$ cat src/rtl/zube_fifo.sv
`default_nettype none
// ============================================================================
// zube_fifo : CHANNELS x (TX/RX byte FIFO) mailbox, Z80 I/O bus <-> Wishbone.
// Optional: ZUBE_FIFO_IRQ_EN builds IRQ_EN registers and irq_out.  Rev 1.0
// ============================================================================
module zube_fifo #(
  parameter logic [31:0] BASE_ADDRESS  = 32'h3000_0000,
  parameter logic [7:0]  Z80_PORT_BASE = 8'h40,
  parameter int          CHANNELS      = 2,
  parameter int          DEPTH_LOG2    = 2
) (
  input  logic                clk,
  input  logic                reset,
  input  logic                z80_write_strobe_b,
  input  logic                z80_read_strobe_b,
  input  logic [7:0]          z80_address_bus,
  input  logic [7:0]          z80_data_bus_in,
  output logic [7:0]          z80_data_bus_out,
  output logic                z80_bus_dir,
  input  logic                wb_cyc_in,
  input  logic                wb_stb_in,
  input  logic                wb_we_in,
  input  logic [31:0]         wb_addr_in,
  input  logic [31:0]         wb_data_in,
  output logic                wb_ack_out,
  output logic [31:0]         wb_data_out,
  output logic [CHANNELS-1:0] irq_out
);
  localparam int DEPTH = 1 << DEPTH_LOG2;
  localparam int PW    = DEPTH_LOG2 + 1;

  logic [1:0]                           wr_sync_q, wr_sync_d, rd_sync_q, rd_sync_d;
  logic                                 wr_prev_q, wr_prev_d, rd_prev_q, rd_prev_d;
  logic [CHANNELS-1:0][PW-1:0]          rx_wp_q, rx_wp_d, rx_rp_q, rx_rp_d;
  logic [CHANNELS-1:0][PW-1:0]          tx_wp_q, tx_wp_d, tx_rp_q, tx_rp_d;
  logic [CHANNELS-1:0][DEPTH-1:0][7:0]  rx_mem_q, rx_mem_d, tx_mem_q, tx_mem_d;
  logic [CHANNELS-1:0]                  rx_ovf_q, rx_ovf_d, tx_ovf_q, tx_ovf_d;
  logic [CHANNELS-1:0]                  tx_pend_q, tx_pend_d;
  logic [CHANNELS-1:0][1:0]             irq_en_q, irq_en_d;
  logic                                 wb_ack_q, wb_ack_d;
  logic [31:0]                          wb_data_q, wb_data_d;
  logic [7:0]                           z_out_q, z_out_d;
  logic                                 z_dir_q, z_dir_d;

  logic [CHANNELS-1:0][PW-1:0]          rx_cnt, tx_cnt;
  logic [CHANNELS-1:0]                  rx_full, rx_empty, tx_full, tx_empty;
  logic [CHANNELS-1:0][7:0]             rx_head, tx_head, z_status;
  logic [CHANNELS-1:0]                  z_data_hit, z_stat_hit, wb_ch_hit;
  logic [CHANNELS-1:0]                  rx_push, rx_pop, tx_push, tx_pop;
  logic [31:0]                          wb_off;
  logic                                 wb_req, wb_hit, z_wr_fall, z_rd_fall, z_rd_rise;
  logic                                 unused_bits;

  assign wb_off      = wb_addr_in - BASE_ADDRESS;
  assign wb_hit      = wb_off < 32'(16 * CHANNELS);
  assign wb_req      = wb_cyc_in & wb_stb_in & ~wb_ack_q;
  assign z_wr_fall   = wr_prev_q & ~wr_sync_q[1];
  assign z_rd_fall   = rd_prev_q & ~rd_sync_q[1];
  assign z_rd_rise   = ~rd_prev_q & rd_sync_q[1];
  assign unused_bits = &{1'b0, wb_data_in[31:18], wb_data_in[15:8]};

  generate
    for (genvar c = 0; c < CHANNELS; c++) begin : g_chan
      assign rx_cnt[c]     = rx_wp_q[c] - rx_rp_q[c];
      assign tx_cnt[c]     = tx_wp_q[c] - tx_rp_q[c];
      assign rx_empty[c]   = rx_wp_q[c] == rx_rp_q[c];
      assign tx_empty[c]   = tx_wp_q[c] == tx_rp_q[c];
      assign rx_full[c]    = (rx_wp_q[c][PW-1] != rx_rp_q[c][PW-1]) &&
                             (rx_wp_q[c][PW-2:0] == rx_rp_q[c][PW-2:0]);
      assign tx_full[c]    = (tx_wp_q[c][PW-1] != tx_rp_q[c][PW-1]) &&
                             (tx_wp_q[c][PW-2:0] == tx_rp_q[c][PW-2:0]);
      assign rx_head[c]    = rx_mem_q[c][rx_rp_q[c][PW-2:0]];
      assign tx_head[c]    = tx_mem_q[c][tx_rp_q[c][PW-2:0]];
      assign z_data_hit[c] = z80_address_bus == (Z80_PORT_BASE + 8'(2 * c));
      assign z_stat_hit[c] = z80_address_bus == (Z80_PORT_BASE + 8'(2 * c + 1));
      assign z_status[c]   = {4'b0, tx_ovf_q[c], rx_ovf_q[c], ~rx_full[c], ~tx_empty[c]};
      assign wb_ch_hit[c]  = wb_hit && (wb_off[31:4] == 28'(c));
      assign rx_push[c]    = z_wr_fall & z_data_hit[c];
      assign rx_pop[c]     = wb_req & wb_ch_hit[c] & ~wb_we_in & (wb_off[3:0] == 4'h0) & ~rx_empty[c];
      assign tx_push[c]    = wb_req & wb_ch_hit[c] & wb_we_in & (wb_off[3:0] == 4'h0);
      // pend is only ever set when TX was non-empty and nothing else pops TX
      assign tx_pop[c]     = z_rd_rise & tx_pend_q[c];
`ifdef ZUBE_FIFO_IRQ_EN
      assign irq_out[c]    = (irq_en_q[c][0] & ~rx_empty[c]) | (irq_en_q[c][1] & tx_empty[c]);
`endif
    end
  endgenerate

`ifndef ZUBE_FIFO_IRQ_EN
  assign irq_out = '0;
`endif

  always_comb begin
    wr_sync_d = {wr_sync_q[0], z80_write_strobe_b};
    rd_sync_d = {rd_sync_q[0], z80_read_strobe_b};
    wr_prev_d = wr_sync_q[1];
    rd_prev_d = rd_sync_q[1];
    rx_wp_d   = rx_wp_q;
    rx_rp_d   = rx_rp_q;
    tx_wp_d   = tx_wp_q;
    tx_rp_d   = tx_rp_q;
    rx_mem_d  = rx_mem_q;
    tx_mem_d  = tx_mem_q;
    rx_ovf_d  = rx_ovf_q;
    tx_ovf_d  = tx_ovf_q;
    tx_pend_d = tx_pend_q;
    irq_en_d  = irq_en_q;
    wb_ack_d  = wb_req;
    wb_data_d = '0;
    z_out_d   = z_out_q;
    z_dir_d   = z_dir_q;
    if (z_rd_rise) begin
      z_dir_d = 1'b0;
      z_out_d = 8'h00;
    end
    for (int c = 0; c < CHANNELS; c++) begin
      if (z_rd_rise) tx_pend_d[c] = 1'b0;
      if (z_rd_fall) begin
        tx_pend_d[c] = z_data_hit[c] & ~tx_empty[c];
        if (z_data_hit[c]) begin
          z_dir_d = 1'b1;
          z_out_d = tx_empty[c] ? 8'h00 : tx_head[c];
        end
        if (z_stat_hit[c]) begin
          z_dir_d = 1'b1;
          z_out_d = z_status[c];
        end
      end
      if (wb_req && wb_ch_hit[c]) begin
        if (!wb_we_in) begin
          case (wb_off[3:0])
            4'h0:    wb_data_d = {24'b0, rx_empty[c] ? 8'h00 : rx_head[c]};
            4'h4:    wb_data_d = {14'b0, tx_ovf_q[c], rx_ovf_q[c], 8'(tx_cnt[c]), 8'(rx_cnt[c])};
            4'h8:    wb_data_d = {30'b0, irq_en_q[c]};
            default: wb_data_d = '0;
          endcase
        end else if (wb_off[3:0] == 4'h4) begin
          if (wb_data_in[16]) rx_ovf_d[c] = 1'b0;
          if (wb_data_in[17]) tx_ovf_d[c] = 1'b0;
        end
`ifdef ZUBE_FIFO_IRQ_EN
        else if (wb_off[3:0] == 4'h8) begin
          irq_en_d[c] = wb_data_in[1:0];
        end
`endif
      end
      // A push into a full FIFO is accepted when a pop frees the slot in the same cycle
      if (rx_pop[c]) rx_rp_d[c] = rx_rp_q[c] + PW'(1);
      if (rx_push[c]) begin
        if (!rx_full[c] || rx_pop[c]) begin
          rx_mem_d[c][rx_wp_q[c][PW-2:0]] = z80_data_bus_in;
          rx_wp_d[c] = rx_wp_q[c] + PW'(1);
        end else begin
          rx_ovf_d[c] = 1'b1;
        end
      end
      if (tx_pop[c]) tx_rp_d[c] = tx_rp_q[c] + PW'(1);
      if (tx_push[c]) begin
        if (!tx_full[c] || tx_pop[c]) begin
          tx_mem_d[c][tx_wp_q[c][PW-2:0]] = wb_data_in[7:0];
          tx_wp_d[c] = tx_wp_q[c] + PW'(1);
        end else begin
          tx_ovf_d[c] = 1'b1;
        end
      end
    end
  end

  always_ff @(posedge clk or posedge reset) begin
    if (reset) begin
      wr_sync_q <= 2'b11;
      rd_sync_q <= 2'b11;
      wr_prev_q <= 1'b1;
      rd_prev_q <= 1'b1;
      rx_wp_q   <= '0;
      rx_rp_q   <= '0;
      tx_wp_q   <= '0;
      tx_rp_q   <= '0;
      rx_mem_q  <= '0;
      tx_mem_q  <= '0;
      rx_ovf_q  <= '0;
      tx_ovf_q  <= '0;
      tx_pend_q <= '0;
      irq_en_q  <= '0;
      wb_ack_q  <= 1'b0;
      wb_data_q <= '0;
      z_out_q   <= '0;
      z_dir_q   <= 1'b0;
    end else begin
      wr_sync_q <= wr_sync_d;
      rd_sync_q <= rd_sync_d;
      wr_prev_q <= wr_prev_d;
      rd_prev_q <= rd_prev_d;
      rx_wp_q   <= rx_wp_d;
      rx_rp_q   <= rx_rp_d;
      tx_wp_q   <= tx_wp_d;
      tx_rp_q   <= tx_rp_d;
      rx_mem_q  <= rx_mem_d;
      tx_mem_q  <= tx_mem_d;
      rx_ovf_q  <= rx_ovf_d;
      tx_ovf_q  <= tx_ovf_d;
      tx_pend_q <= tx_pend_d;
      irq_en_q  <= irq_en_d;
      wb_ack_q  <= wb_ack_d;
      wb_data_q <= wb_data_d;
      z_out_q   <= z_out_d;
      z_dir_q   <= z_dir_d;
    end
  end

  assign wb_ack_out       = wb_ack_q;
  assign wb_data_out      = wb_data_q;
  assign z80_data_bus_out = z_out_q;
  assign z80_bus_dir      = z_dir_q;

endmodule
`default_nettype wire
$ cat config.mk
export PLATFORM = ihp-sg13g2
export DESIGN_NAME = zube_fifo
export DESIGN_NICKNAME = d
export VERILOG_FILES = /design/src/rtl/zube_fifo.sv
export SDC_FILE = /design/constraint.sdc
export NUM_CORES = 1
export LEC_CHECK = 0
export BUFFER_PORTS_ARGS = -buffer_cell sg13g2_buf_2
export CORE_MARGIN = 20
export CORE_UTILIZATION = 30
export CTS_CLUSTER_SIZE = 5
export DETAILED_ROUTE_END_ITERATION = 8
export PLACE_DENSITY_LB_ADDON = 0.15
export SYNTH_ARGS = -nofsm -noshare
export SYNTH_HDL_FRONTEND = slang
export SYNTH_SLANG_ARGS = --single-unit
$ cat constraint.sdc
create_clock -name clk -period 11.8 [get_ports clk]
set_input_delay 1.18 -clock clk [delete_from_list [all_inputs] [get_ports clk]]
set_output_delay 1.18 -clock clk [all_outputs]
set_load 0.01 [all_outputs]
## Yosys cells after proc, flatten, opt, wreduce, memory -nomap -nowiden

Cells that the tools add are included.
W data, S select, Z words.

| storage, ports and cells | value |
|---|---|
| input port bits | 87 |
| output and inout bits | 44 |
| word-level logic and storage cells | 211 |
| RAM bits | 0 |
| memories kept | 0 |
| bits in registers | 206 |
| latch bits | 0 |
| bits in read-only memories | 0 |

| operators by class | value |
|---|---|
| $lt $le $gt $ge | 13 |
| reduce and logical (&&, ||, !) cells | 27 |
| bitwise logic cells | 34 |
| mux-type cells | 71 |
| equality and inequality tests | 18 |
| $add $sub $neg | 13 |
| $mul | 0 |
| div/mod/pow operators | 0 |
| shifts and indexed selects | 0 |

Operators with widths:

| operator | count |
|---|---|
| $mux W8 | 19 |
| $bwmux W32 | 4 |
| $pmux W18 S2 | 2 |
| $bmux W8 S2 | 4 |
| $demux W8 S2 | 4 |
| $mux W32 | 2 |
| $mux W18 | 2 |
| $mux W1 | 34 |
| $eq A8 B7 Y1 const B | 4 |
| $lt A32 B6 Y1 const B | 1 |
| $sub A32 B30 Y32 const B | 1 |
| $eq A28 B1 Y1 const B | 1 |
| $logic_not A28 Y1 | 1 |
| $add A3 B1 Y3 const B | 8 |
| $lt A2 B3 Y1 const B | 8 |
| $and A1 B1 Y1 | 23 |
| $eq A3 B3 Y1 | 4 |
| $logic_and A1 B1 Y1 | 12 |
| $sub A3 B3 Y3 | 4 |
| $not A1 Y1 | 11 |
| $eq A2 B2 Y1 | 4 |
| $ge A2 B1 Y1 const B | 4 |
| $reduce_and A2 Y1 | 4 |
| $eq A4 B3 Y1 const B | 1 |
| other kinds (5) | 14 |

## Logic depth before layout (Yosys ltp)

Gate-level depths: netlist (run 1).

| depth | value |
|---|---|
| depth in word-level cells | 10 |
| mapped depth | 9 |
| depth with buffers taken out | 6 |

## Worst setup path after synthesis (run 1)

No wires, ideal clock.

| timing | value |
|---|---|
| path kind | input port to flip-flop |
| from | input wb_addr_in[31] |
| to | register tx_mem_q[0] in the netlist's numbering |
| data arrival time | 2.422 ns |
| library setup time | 0.122 ns |
| stages | 7 |
| path buffers | 1 |
| data required time | 11.678 ns |
| setup slack | 9.256 ns |
| cell sequence | nor4_2 nand4_1 nor4_2 nand4_1 nor3_2 buf_8 mux2_1 |

| between the ends | value |
|---|---|
| word-level cells in the longest chain between the ends | 7 |
| elaborated cells on any way between the ends | 8 |
| those cells by class | 1 x add/sub; 1 x order compare; 3 x bitwise; 3 x reduce/logical |

RTL lines:

| what | line | source |
|---|---|---|
| from (decl) | 23 | `input logic [31:0] wb_addr_in,` |
| $sub A32 B30 Y32 * | 54 | `assign wb_off = wb_addr_in - BASE_ADDRESS;` |
| $lt A32 B6 Y1 / $logic_not A28 Y1 (equally long branches) | 55, 77 |  |
| $logic_and A1 B1 Y1 * | 77 | `assign wb_ch_hit[c] = wb_hit && (wb_off[31:4] == 28'(c));` |
| $and A1 B1 Y1 * (3 in series) | 80 | `assign tx_push[c] = wb_req & wb_ch_hit[c] & wb_we_in & (wb_off[3:0] == 4'h0);` |
| $reduce_and A2 Y1 (no source line) * | - |  |
| to (signal assigned) | 199 | `tx_mem_q <= tx_mem_d;` |
| to (decl) | 36 | `logic [CHANNELS-1:0][DEPTH-1:0][7:0] rx_mem_q, rx_mem_d, tx_mem_q, tx_mem_d;` |

Every way passes the cells marked *; elsewhere a longest branch is shown, timed or not.
A chain may end at the register's enable or synchronous reset.

## Final worst setup path (run 1)

| timing | value |
|---|---|
| from | input wb_addr_in[31] |
| to | register rx_mem_q[8] in the netlist's numbering |

| between the ends | value |
|---|---|
| word-level cells in the longest chain between the ends | 9 |
| elaborated cells on any way between the ends | 10 |
| those cells by class | 1 x add/sub; 1 x order compare; 4 x bitwise; 4 x reduce/logical |

RTL lines:

| what | line | source |
|---|---|---|
| $sub A32 B30 Y32 * | 54 |  |
| $lt A32 B6 Y1 / $logic_not A28 Y1 (equally long branches) | 55, 77 |  |
| $logic_and A1 B1 Y1 * | 77 |  |
| $and A1 B1 Y1 * (4 in series) | 79 | `assign rx_pop[c] = wb_req & wb_ch_hit[c] & ~wb_we_in & (wb_off[3:0] == 4'h0) & ~rx_empty[c];` |
| $logic_or A1 B1 Y1 * | 150 | `if (!rx_full[c] \|\| rx_pop[c]) begin` |
| $reduce_and A2 Y1 (no source line) * | - |  |
| to (signal assigned) | 198 | `rx_mem_q <= rx_mem_d;` |
| to (decl) | 36 |  |

Marks and branches as above.

==> results of run 1 <==
-- report_power, final --
part / switching [mW] / internal (mW)
sequential: 0.00192 / 0.859
combinational: 0.0236 / 0.0118
clock: 0.207 / 0.404
-- registers in the layout, indices dropped and copies added (netlist names) --
signal            cells
rx_mem_q             64
tx_mem_q             64
wb_data_out          13
z80_data_bus_out      8
rx_rp_q               6
rx_wp_q               6
tx_rp_q               6
tx_wp_q               6
rd_sync_q             2
rx_ovf_q              2
tx_ovf_q              2
tx_pend_q             2
wr_sync_q             2
rd_prev_q             1
wb_ack_out            1
wr_prev_q             1
z80_bus_dir           1
-- area by class of cell --
type | instances | area, um^2 | area share
sequential | 187 | 9161 | 0.4895
inverter | 31 | 168.7 | 0.009017
clock inverter | 5 | 27.22 | 0.001454
timing repair buffer | 144 | 1203 | 0.06428
tie | 21 | 152.4 | 0.008144
clock buffer | 49 | 1504 | 0.08038
multi-input combinational | 438 | 6497 | 0.3472
-- placed cells by master (no fill, tap or decap) --
master / count
and2_1: 9
nand3b_1: 5
nor3_2: 7
tielo: 21
or3_1: 5
or2_1: 6
and3_1: 5
nand2_1: 25
nor3_1: 12
dfrbpq_1: 187
nand3_1: 25
a21o_1: 12
mux4_1: 32
nor4_2: 3
xnor2_1: 35
o21ai_1: 24
nor2b_1: 12
a21oi_1: 17
nand2b_1: 12
nor4_1: 7
mux2_1: 123
nand4_1: 8
a22oi_1: 14
buf_8: 33
and4_1: 8
nor2_1: 17
buf_1: 57
or4_1: 4
buf_2: 87
a221oi_1: 2
buf_16: 16
xor2_1: 9
inv_1: 36
-- worst max-delay path by stage --
stage | endpoint | start | slack, ns | cells past startpoint
global placement | rx_mem_q[12] | wb_addr_in[16] | 7.94 | 7
finish | rx_mem_q[8] | wb_addr_in[31] | 8.48 | 7
CTS | rx_mem_q[8] | wb_addr_in[16] | 8.38 | 7
global route | rx_mem_q[8] | wb_addr_in[3] | 8.18 | 7
detailed placement | rx_mem_q[9] | wb_addr_in[16] | 8.01 | 7
floorplan | rd_prev_q | reset | 7.24 | 1
-- cells by family (layout without fill, tap and decap cells) --
| kind of cell | count (synthesis) | after routing | synth area share |
|---|---|---|---|
| other | 1 | 21 | 0.0004370 |
| muxes | 155 | 155 | 0.2078 |
| xor gates and xnor gates | 44 | 44 | 0.03846 |
| buffers and inverters | 127 | 229 | 0.05670 |
| and+or+nand+nor | 170 | 170 | 0.1025 |
| AOI/OAI and AO/OA | 69 | 69 | 0.04247 |
| DFF | 187 | 187 | 0.5516 |
-- per-layer routing --
| layer | share of wire | vias up |
|---|---|---|
| Metal1 | - | 3025 |
| Metal2 | 0.54 | 2683 |
| Metal3 | 0.45 | 56 |
| Metal4 | 0.016 | 0 |
| Metal5 | 0 | - |
-- critical path: cells and delay by family --
kind	cells	cell delay (ns)
simple gates	4	1.77
mux	1	0.35
compound gates	1	0.19
buf+inv	1	0.06
==> key figures, run 1 <==
Job
  • Max-Cap Viols: 0

STA
  • Max-fanout violation count: 1
  • Max-slew violations: 0
  • Fmax achieved: about 300 MHz
  • Final Critical Period: between 3 and 4 ns
  • Setup TNS: 0 ns
  • Fin. Hold Viols: 0
  • Worst hold slack: around 0.19 ns
  • RSZ-0062 raised after global routing: false
  • Worst clock skew: between 0.007 and 0.008 ns
  • # setup viols final: 0
  • Slew @ Worst Pin: 1.400 ns
  • Slew Limit Headroom: 0.4417
  • Fin crit share: 0.2813
  • Min setup slack post-route: 8.481 ns

Clock tree
  • CTS Hold Bufs: 0
  • Number of buffers added for setup after CTS: 0
  • Worst-Skew Late Latency: 0.38 ns
  • Post-CTS Resized: 0
  • Num CTS Buffers: 49
  • CTS tree: built
  • CTS root buf: buf_8
  • CTS Buffer Depth: 3
  • Clock slew at reported path FFs: 0.03 ns
  • Sink Count: 187
  • H-tree lvl count: 5

Logic synthesis
  • Yosys Warn Count: 1
  • Top-count cell post-synth: dfrbpq_1
  • Top FF cell, synth: dfrbpq_1
  • Yosys top cell by area: dfrbpq_1
  • Synthesized area: 0.01661 mm^2
  • Synth cell types: 33
  • Area share of the leading cell type in the synthesized netlist: 0.5516
  • Top cells by area, synth: dfrbpq_1 55%, mux2_1 13%, mux4_1 7.3%, buf_1 3.6%, xnor2_1 3.1%
  • Flops & latches, synth: 187
  • Avg Cell Area, Syn: between 20 and 25 um^2
  • Gate Count Post-Synth: roughly 750
  • Commonest cells post-synth: 187 x dfrbpq_1, 123 x mux2_1, 82 x buf_1
  • Register area share after synthesis: 0.5516

Floorplan
  • Tapcells: 0
  • Die H: 275.3 um
  • Core ar.: 0.05412 mm^2
  • Die span in x: 275.3 um
  • Initial Utilization: 0.3068
  • Ports: between 100 and 150
  • FP Rows: 61
  • Die Area: about 0.076 mm^2

Detailed routing
  • WL per Instance: ~40 um
  • Via density: roughly 6.6
  • Initial DRC Count: 185
  • Via count: 5,764
  • DRT Pass-1 Iters: 4
  • WL Metal2: ~19 mm
  • Antenna Violating Nets Remaining: 0
  • DRC errors left: 0
  • Final wirelength: 35.50 mm
  • Routed Metal3 length: 15.91 mm
  • Metal4 wire length: ~560 um

Worst setup path
  • Crit Path Class: in2reg
  • Crit path DAT: 3.56 ns
  • CP Capture Type: flip-flop
  • Cells on worst reg2reg path: 6
  • Startpoint types: primary input
  • Reg-to-reg startpoint: wb_ack_out
  • Crit path required time: 12.04 ns
  • CP max stage delay: ~1.1 ns
  • Reg-to-reg critical path endpoint: tx_mem_q[53]
  • Critical path peak fanout: 8
  • Crit path cell chain: buf_2 > nor4_2 > nand4_1 > nor3_2 > a21oi_1 > nor4_1 > mux2_1
  • CP max stage cell: nor4_1
  • Worst reg2reg setup slack: 9.23 ns

Global route
  • GR Layer Usage Metal4: 0
  • Largest net degree at the start of global routing: 17
  • Grt Metal3 use: 0.1008
  • Vias in the first global route: 6,466
  • Initial antenna violation count: 0
  • Gr busiest metal: Metal2
  • GR Util All Layers: 0.06187
  • First-pass GRT wire length: 52.18 mm
  • Residual overflow from global routing: 0
  • Metal2 usage: 0.1519

Placed design
  • Placed Instances: between 800 and 900
  • Port buffer count: 87
  • Cell Area, Placed: 0.01718 mm^2
  • Placer Congestion: just over 0.5
  • Dpl ws: 8.006 ns
  • Detail Placement HPWL: 26.10 mm

Cells and area
  • Nets: 959
  • Area growth syn-to-layout: 12.68%
  • Final non-filler cell total: just under 900
  • Final Cell Area: roughly 0.019 mm^2
  • Ant. Diodes: 0
  • Share of cells above drive strength 1: 0.1669
  • Fill cell count: 3,386
  • Final Util: 0.3458

Hold path
  • Hold Startpoint: wr_sync_q[0]
  • Worst hold endpoint: wr_sync_q[1]
  • Hold path depth: 0
  • Hold WC Path Type: reg2reg

Power
  • Lkg Pwr: 2322 nW
  • Worst IR Drop VDD: 903.3 uV
  • Pwr dens: 80.64 mW/mm^2
  • Overall power: 1.509 mW

Status
  • Status: finished, violations left
  • Failing checks: fanout limit
Note: power is estimated with default switching activity, not from simulation.
==> inputs of run 2 (changes only) <==
Settings changed: ABC_AREA from default to 1.
Clock period 11.8 ns to 3.24 ns, I/O delays scaled along.
==> key figures, run 2 <==
Worst setup path
  • Crit path DAT: 2.36 ns (-1.20 ns)
  • Worst reg2reg setup slack: 1.14 ns (-8.09 ns)
  • Startpoint types: flip-flop
  • Reg-to-reg critical path endpoint: rx_mem_q[52]
  • Critical path peak fanout: 8 (unchanged)
  • Crit Path Class: reg2reg
  • Crit path required time: 3.49 ns (-8.55 ns)
  • Reg-to-reg startpoint: wb_ack_out
  • CP Capture Type: flip-flop
  • Cells on worst reg2reg path: 10 (+4)

Floorplan
  • Die Area: 0.08158 mm^2 (+7.7%)
  • Tapcells: 0 (unchanged)
  • Core ar.: 0.05934 mm^2 (+9.6%)
  • Initial Utilization: 0.3050 (-0.001810)
  • FP Rows: 64 (+4.9%)
  • Die span in x: 285.6 um (+3.8%)
  • Die H: 285.6 um (+3.8%)
  • Ports: 131 (unchanged)

Logic synthesis
  • Top-count cell post-synth: nand2_1
  • Flops & latches, synth: 187 (unchanged)
  • Commonest cells post-synth: 316 x nand2_1, 187 x dfrbpq_1, 106 x nand3_1
  • Area share of the leading cell type in the synthesized netlist: 0.5061 (-0.04550)
  • Yosys Warn Count: 1 (unchanged)
  • Synth cell types: 30 (-9.1%)
  • Top cells by area, synth: dfrbpq_1 51%, nand2_1 13%, nand3_1 5.3%, nand4_1 4.8%, nor2_1 3.7%
  • Synthesized area: 0.01810 mm^2 (+9.0%)
  • Register area share after synthesis: 0.5061 (-0.04550)
  • Yosys top cell by area: dfrbpq_1
  • Avg Cell Area, Syn: 14.73 um^2 (-33%)
  • Gate Count Post-Synth: 1,229 (+63%)
  • Top FF cell, synth: dfrbpq_1

Clock tree
  • Clock slew at reported path FFs: 0.03 ns (about the same)
  • Worst-Skew Late Latency: 0.38 ns (about the same)
  • CTS Buffer Depth: 3 (unchanged)
  • Sink Count: 187 (unchanged)
  • CTS Hold Bufs: 0 (unchanged)
  • Num CTS Buffers: 49 (unchanged)
  • CTS tree: built
  • CTS root buf: buf_8
  • Post-CTS Resized: 0 (unchanged)
  • H-tree lvl count: 5 (unchanged)
  • Number of buffers added for setup after CTS: 0 (unchanged)

Cells and area
  • Final Util: 0.3434 (-0.002388)
  • Area growth syn-to-layout: 12.57%
  • Nets: 1,468 (+53%)
  • Most common cell after layout, fill and taps aside: nand2_1
  • Most frequent cells in the layout: 316 x nand2_1, 187 x dfrbpq_1, 106 x nand3_1
  • Ant. Diodes: 0 (unchanged)
  • Share of cells above drive strength 1: 0.1178 (-0.04908)

Detailed routing
  • Via count: 8,375 (+45%)
  • Initial DRC Count: 366 (+98%)
  • DRT Pass-1 Iters: 4 (unchanged)
  • Final wirelength: 42.03 mm (+18%)
  • WL per Instance: 30.37 um (-25%)
  • Via density: 6.051 (-8.1%)
  • DRC errors left: 0 (unchanged)
  • Antenna Violating Nets Remaining: 0 (unchanged)

Power
  • Pwr dens: 271.8 mW/mm^2 (+240%)
  • Lkg Pwr: 2511 nW (+8.1%)
  • Worst IR Drop VDD: 5297 uV (+490%)

Placed design
  • Placer Congestion: 0.5232 (+3.3%)
  • Dpl ws: 0.8687 ns (-7.137 ns)
  • Detail Placement HPWL: 32.40 mm (+24%)
  • Port buffer count: 87 (unchanged)

STA
  • Max-slew violations: 0 (unchanged)
  • Fin. Hold Viols: 0 (unchanged)
  • Slew Limit Headroom: 0.8050 (+0.3633)
  • Fmax achieved: 475.5 MHz
  • # setup viols final: 0 (unchanged)
  • Min setup slack post-route: 1.137 ns (-7.344 ns)
  • Worst clock skew: 0.007687 ns (-0.00001698 ns)
  • Max-fanout violation count: 1 (unchanged)
  • Fin crit share: 0.6491
  • Setup TNS: 0 ns (unchanged)
  • RSZ-0062 raised after global routing: false
  • Worst hold slack: 0.04839 ns (-0.1442 ns)
  • Final Critical Period: 2.103 ns
  • Slew @ Worst Pin: 0.4889 ns (-0.9110 ns)

Hold path
  • Hold Startpoint: z80_write_strobe_b
  • Hold WC Path Type: in2reg
  • Worst hold endpoint: wr_sync_q[0]
  • Hold path depth: 2 (+2)

Global route
  • Initial antenna violation count: 0 (unchanged)
  • Vias in the first global route: 8,910 (+38%)
  • Largest net degree at the start of global routing: 17 (unchanged)
  • Residual overflow from global routing: 0 (unchanged)
  • GR Util All Layers: 0.06887 (+0.006999)
  • First-pass GRT wire length: 63.67 mm (+22%)

Status
  • Failing checks: fanout limit
  • Status: finished, violations left

Job
  • Max-Cap Viols: 0 (unchanged)
==> run 2: per-layer routing <==
| metal | global-route usage | part of all wire | wire length, um |
|---|---|---|---|
| Metal3 | 0.1157 | 0.47 | 19560 |
| Metal5 | 0 | 0 | 0 |
| Metal4 | 0.0004247 | 0.018 | 745 |
| Metal2 | 0.1641 | 0.52 | 21720 |
==> run 2: where the power goes <==
part	switching [mW]	internal, mW
Sequential	0.00863	3.13
Combinational	0.128	0.0576
Clock	0.740	1.47
Total	0.877	4.66
==> run 2: cell families (layout without fill, tap and decap cells) <==
family	count (synthesis)	after routing	synth area share
AO/OA/AOI/OAI	137	137	0.07514
XOR/XNOR	38	38	0.03047
buffers and inverters	183	318	0.07368
flip-flops	187	187	0.5061
other	1	21	0.0004010
AND/OR/NAND/NOR	683	683	0.3142
==> run 2: worst max-delay path, cell delays in order, from the launching register on <==
cell      delay [ns]
dfrbpq_1        0.18
nor2_2          0.12
nand3_1         0.17
nor3_2          0.26
nand3_1         0.28
nand2_2         0.10
buf_1           0.14
buf_1           0.18
nand3_1         0.37
nand2_1         0.10
nand2_1         0.08
==> run 2: final cells by class <==
cell class,count,area [um^2]
clock buffers,49,1504
clock inverters,5,27.22
fillers,3935,38960
inverters,80,437.3
multi-input cells,858,7599
flip-flops and latches,187,9161
tie cells,21,152.4
repair buffers,184,1495
==> run 2: per-stage QoR <==
| stage | cell area [um^2] | cells | power [mW] |
|---|---|---|---|
| after global routing | 20380 | 1384 | 5.689 |
| final | 20380 | 1384 | 5.538 |
| after detailed placement | 18840 | 1330 | 3.354 |
| after floorplan | 18250 | 1249 | 3.281 |
| after global placement | 18840 | 1330 | 3.354 |
| after CTS | 20380 | 1384 | 5.565 |
==> run 2: how the worst max path moves through the flow <==
stage,startpoint,end,slack (ns),cells after the start
2_1_floorplan,reset,rd_prev_q,1.10,1
5_1_grt,wb_ack_out,rx_mem_q[46],0.85,10
4_1_cts,wb_ack_out,rx_mem_q[43],1.09,10
3_3_place_gp,wb_stb_in,rx_mem_q[30],0.91,12
6_report,wb_ack_out,rx_mem_q[52],1.14,10
3_5_place_dp,wb_stb_in,rx_mem_q[46],0.87,12
==> inputs of run 3 (changes only) <==
Clock period 3.24 ns to 1.75 ns, I/O delays scaled along.
==> key figures, run 3 (synthesis gave the netlist of run 2 again) <==
Status
  • Status: finished, violations left
  • Failing checks: fanout limit

Global route
  • Residual overflow from global routing: 0 (unchanged)
  • Initial antenna violation count: 0 (unchanged)
  • Vias in the first global route: 9,162 (+2.8%)
  • GR Util All Layers: 0.06980 (+0.0009267)
  • Largest net degree at the start of global routing: 17 (unchanged)
  • First-pass GRT wire length: 65.01 mm (+2.1%)

Job
  • Max-Cap Viols: 0 (unchanged)

Worst setup path
  • Worst reg2reg setup slack: 0.18 ns (-0.96 ns)
  • Reg-to-reg startpoint: wb_ack_out
  • Crit Path Class: in2reg
  • Crit path DAT: 1.90 ns (-0.46 ns)
  • Reg-to-reg critical path endpoint: rx_mem_q[51]
  • CP Capture Type: flip-flop
  • Crit path required time: 2.01 ns (-1.48 ns)
  • Cells on worst reg2reg path: 10 (unchanged)
  • Startpoint types: primary input
  • Critical path peak fanout: 8 (unchanged)

Clock tree
  • Num CTS Buffers: 49 (unchanged)
  • CTS tree: built
  • Worst-Skew Late Latency: 0.38 ns (about the same)
  • Sink Count: 187 (unchanged)
  • Number of buffers added for setup after CTS: 0 (unchanged)
  • Clock slew at reported path FFs: 0.03 ns (about the same)
  • CTS Buffer Depth: 3 (unchanged)
  • H-tree lvl count: 5 (unchanged)
  • CTS root buf: buf_8

Detailed routing
  • WL Metal2: 22.57 mm (+3.9%)
  • WL per Instance: 29.75 um (-2.0%)
  • DRC errors left: 0 (unchanged)
  • Via density: 5.970 (-1.3%)
  • DRT Pass-1 Iters: 5 (+1)
  • Antenna Violating Nets Remaining: 0 (unchanged)
  • Routed Metal3 length: 19.60 mm (+0.21%)
  • Metal4 wire length: 580 um (-22%)
  • Initial DRC Count: 316 (-14%)
  • Max Used Layer: Metal4
  • Via count: 8,579 (+2.4%)
  • Final wirelength: 42.75 mm (+1.7%)

Cells and area
  • Share of cells above drive strength 1: 0.1322 (+0.01445)
  • Ant. Diodes: 0 (unchanged)
  • Most frequent cells in the layout: 316 x nand2_1, 187 x dfrbpq_1, 119 x buf_1
  • Area growth syn-to-layout: 15.92%
  • Most common cell after layout, fill and taps aside: nand2_1
  • Nets: 1,521 (+3.6%)

Power
  • Net Sw Frac: 0.1603 (+0.001953)
  • Pwr dens: 490.1 mW/mm^2 (+80%)
  • Combinational fraction of design power: 0.035 (about the same)
  • Switch Pwr: 1.649 mW (+88%)
  • Overall power: 10.28 mW (+86%)
  • Worst IR Drop VDD: 8301 uV (+57%)
  • Lkg Pwr: 2477 nW (-1.3%)
  • Int Pwr: 8.633 mW (+85%)
  • Clock power frac: 0.400 (about the same)
  • Sequential Power Share: 0.565 (-0.002)

Floorplan
  • Tapcells: 0 (unchanged)
  • FP Rows: 64 (unchanged)
  • Die Area: 0.08158 mm^2 (unchanged)
  • Die H: 285.6 um (unchanged)
  • Die span in x: 285.6 um (unchanged)
  • Initial Utilization: 0.3050 (unchanged)
  • Ports: 131 (unchanged)
  • Core ar.: 0.05934 mm^2 (unchanged)

Hold path
  • Hold Startpoint: z80_address_bus[1]
  • Hold WC Path Type: in2reg
  • Hold path depth: 3 (+1)
  • Worst hold endpoint: z80_data_bus_out[0]

STA
  • Fmax achieved: 609.9 MHz
  • Worst clock skew: 0.005859 ns (-0.001827 ns)
  • Fin. Hold Viols: 0 (unchanged)
  • Max-slew violations: 0 (unchanged)
  • Final Critical Period: 1.640 ns
  • Max-fanout violation count: 1 (unchanged)
  • Slew @ Worst Pin: 0.4203 ns (-0.06861 ns)
  • RSZ-0062 raised after global routing: false
  • Slew Limit Headroom: 0.8324 (+0.02736)
  • Fin crit share: 0.9369
  • # setup viols final: 0 (unchanged)
  • Worst hold slack: 0.03130 ns (-0.01709 ns)

Placed design
  • Detail Placement HPWL: 33.11 mm (+2.2%)
  • Placer Congestion: 0.5172 (-1.1%)
  • Port buffer count: 87 (unchanged)
## run 3: cell count changes in the layout (fill, tap and decap cells not counted), sizes merged
| cell | previous run | this run |
|---|---|---|
| buf | 233 | 282 |
| dlygate4sd3 | 0 | 4 |
## run 3: worst max-delay path by stage
stage                        from             end  slack [ns]  cells past startpoint
5_1_grt                 wb_cyc_in    tx_mem_q[35]        0.01                     11
3_3_place_gp   z80_address_bus[2]    rx_mem_q[47]        0.06                     11
4_1_cts                 wb_cyc_in  wb_data_out[0]        0.12                     10
2_1_floorplan      wb_addr_in[21]      tx_wp_q[5]        0.46                      8
3_5_place_dp   z80_address_bus[2]    rx_mem_q[51]       -0.11                     13
6_report                wb_cyc_in    rx_mem_q[51]        0.11                     13
## run 3: what timing repair did
item                                   CTS  global route
setup endpoints to repair                0             2
endpoints found under the hold margin    3             0
hold buffers                             4             0
gates resized for setup                  0             1
## run 3: power groups by stage
stage	sequential (mW)	clock, mW	combinational, mW
finish	5.81	4.11	0.360
global route	5.81	4.37	0.405
CTS	5.81	4.17	0.364
detailed placement	5.86	0	0.356
global placement	5.86	0	0.357
floorplan	5.86	0	0.205
## run 3: metal layers
| layer | track usage | up-vias |
|---|---|---|
| Metal1 | - | 4604 |
| Metal2 | 0.1684 | 3890 |
| Metal3 | 0.1159 | 85 |
| Metal4 | 0 | 0 |
| Metal5 | 0 | - |
## run 3: final cells by class
type	instances	area, um^2
fill	3928	38360
clock inverter	5	27.22
multi-input combinational	858	7606
inverter	80	440.9
timing repair buffer	237	2090
tie	21	152.4
sequential	187	9161
clock buffer	49	1504
## run 3: stage by stage
stage / area [um^2] / utilization / TNS (ns) / std cells / setup slack [ns]
after detailed placement: 19380 / 0.3266 / -1.016 / 1379 / -0.1078
after global placement: 19370 / 0.3264 / 0 / 1378 / 0.06131
final: 20980 / 0.3536 / 0 / 1437 / 0.1105
after global routing: 20980 / 0.3536 / 0 / 1437 / 0.01013
after CTS: 20970 / 0.3535 / 0 / 1437 / 0.1201
after floorplan: 18250 / - / 0 / 1249 / 0.4564
## run 3: critical path, stage by stage
cell           delay [ns]
dlygate4sd3_1        0.35
buf_2                0.08
nand2_2              0.04
nor2_2               0.12
nand3_1              0.19
nor3_2               0.20
nand3_1              0.18
nand2_2              0.07
buf_2                0.12
nand3_1              0.09
buf_1                0.18
nand2_1              0.06
nand2_1              0.05
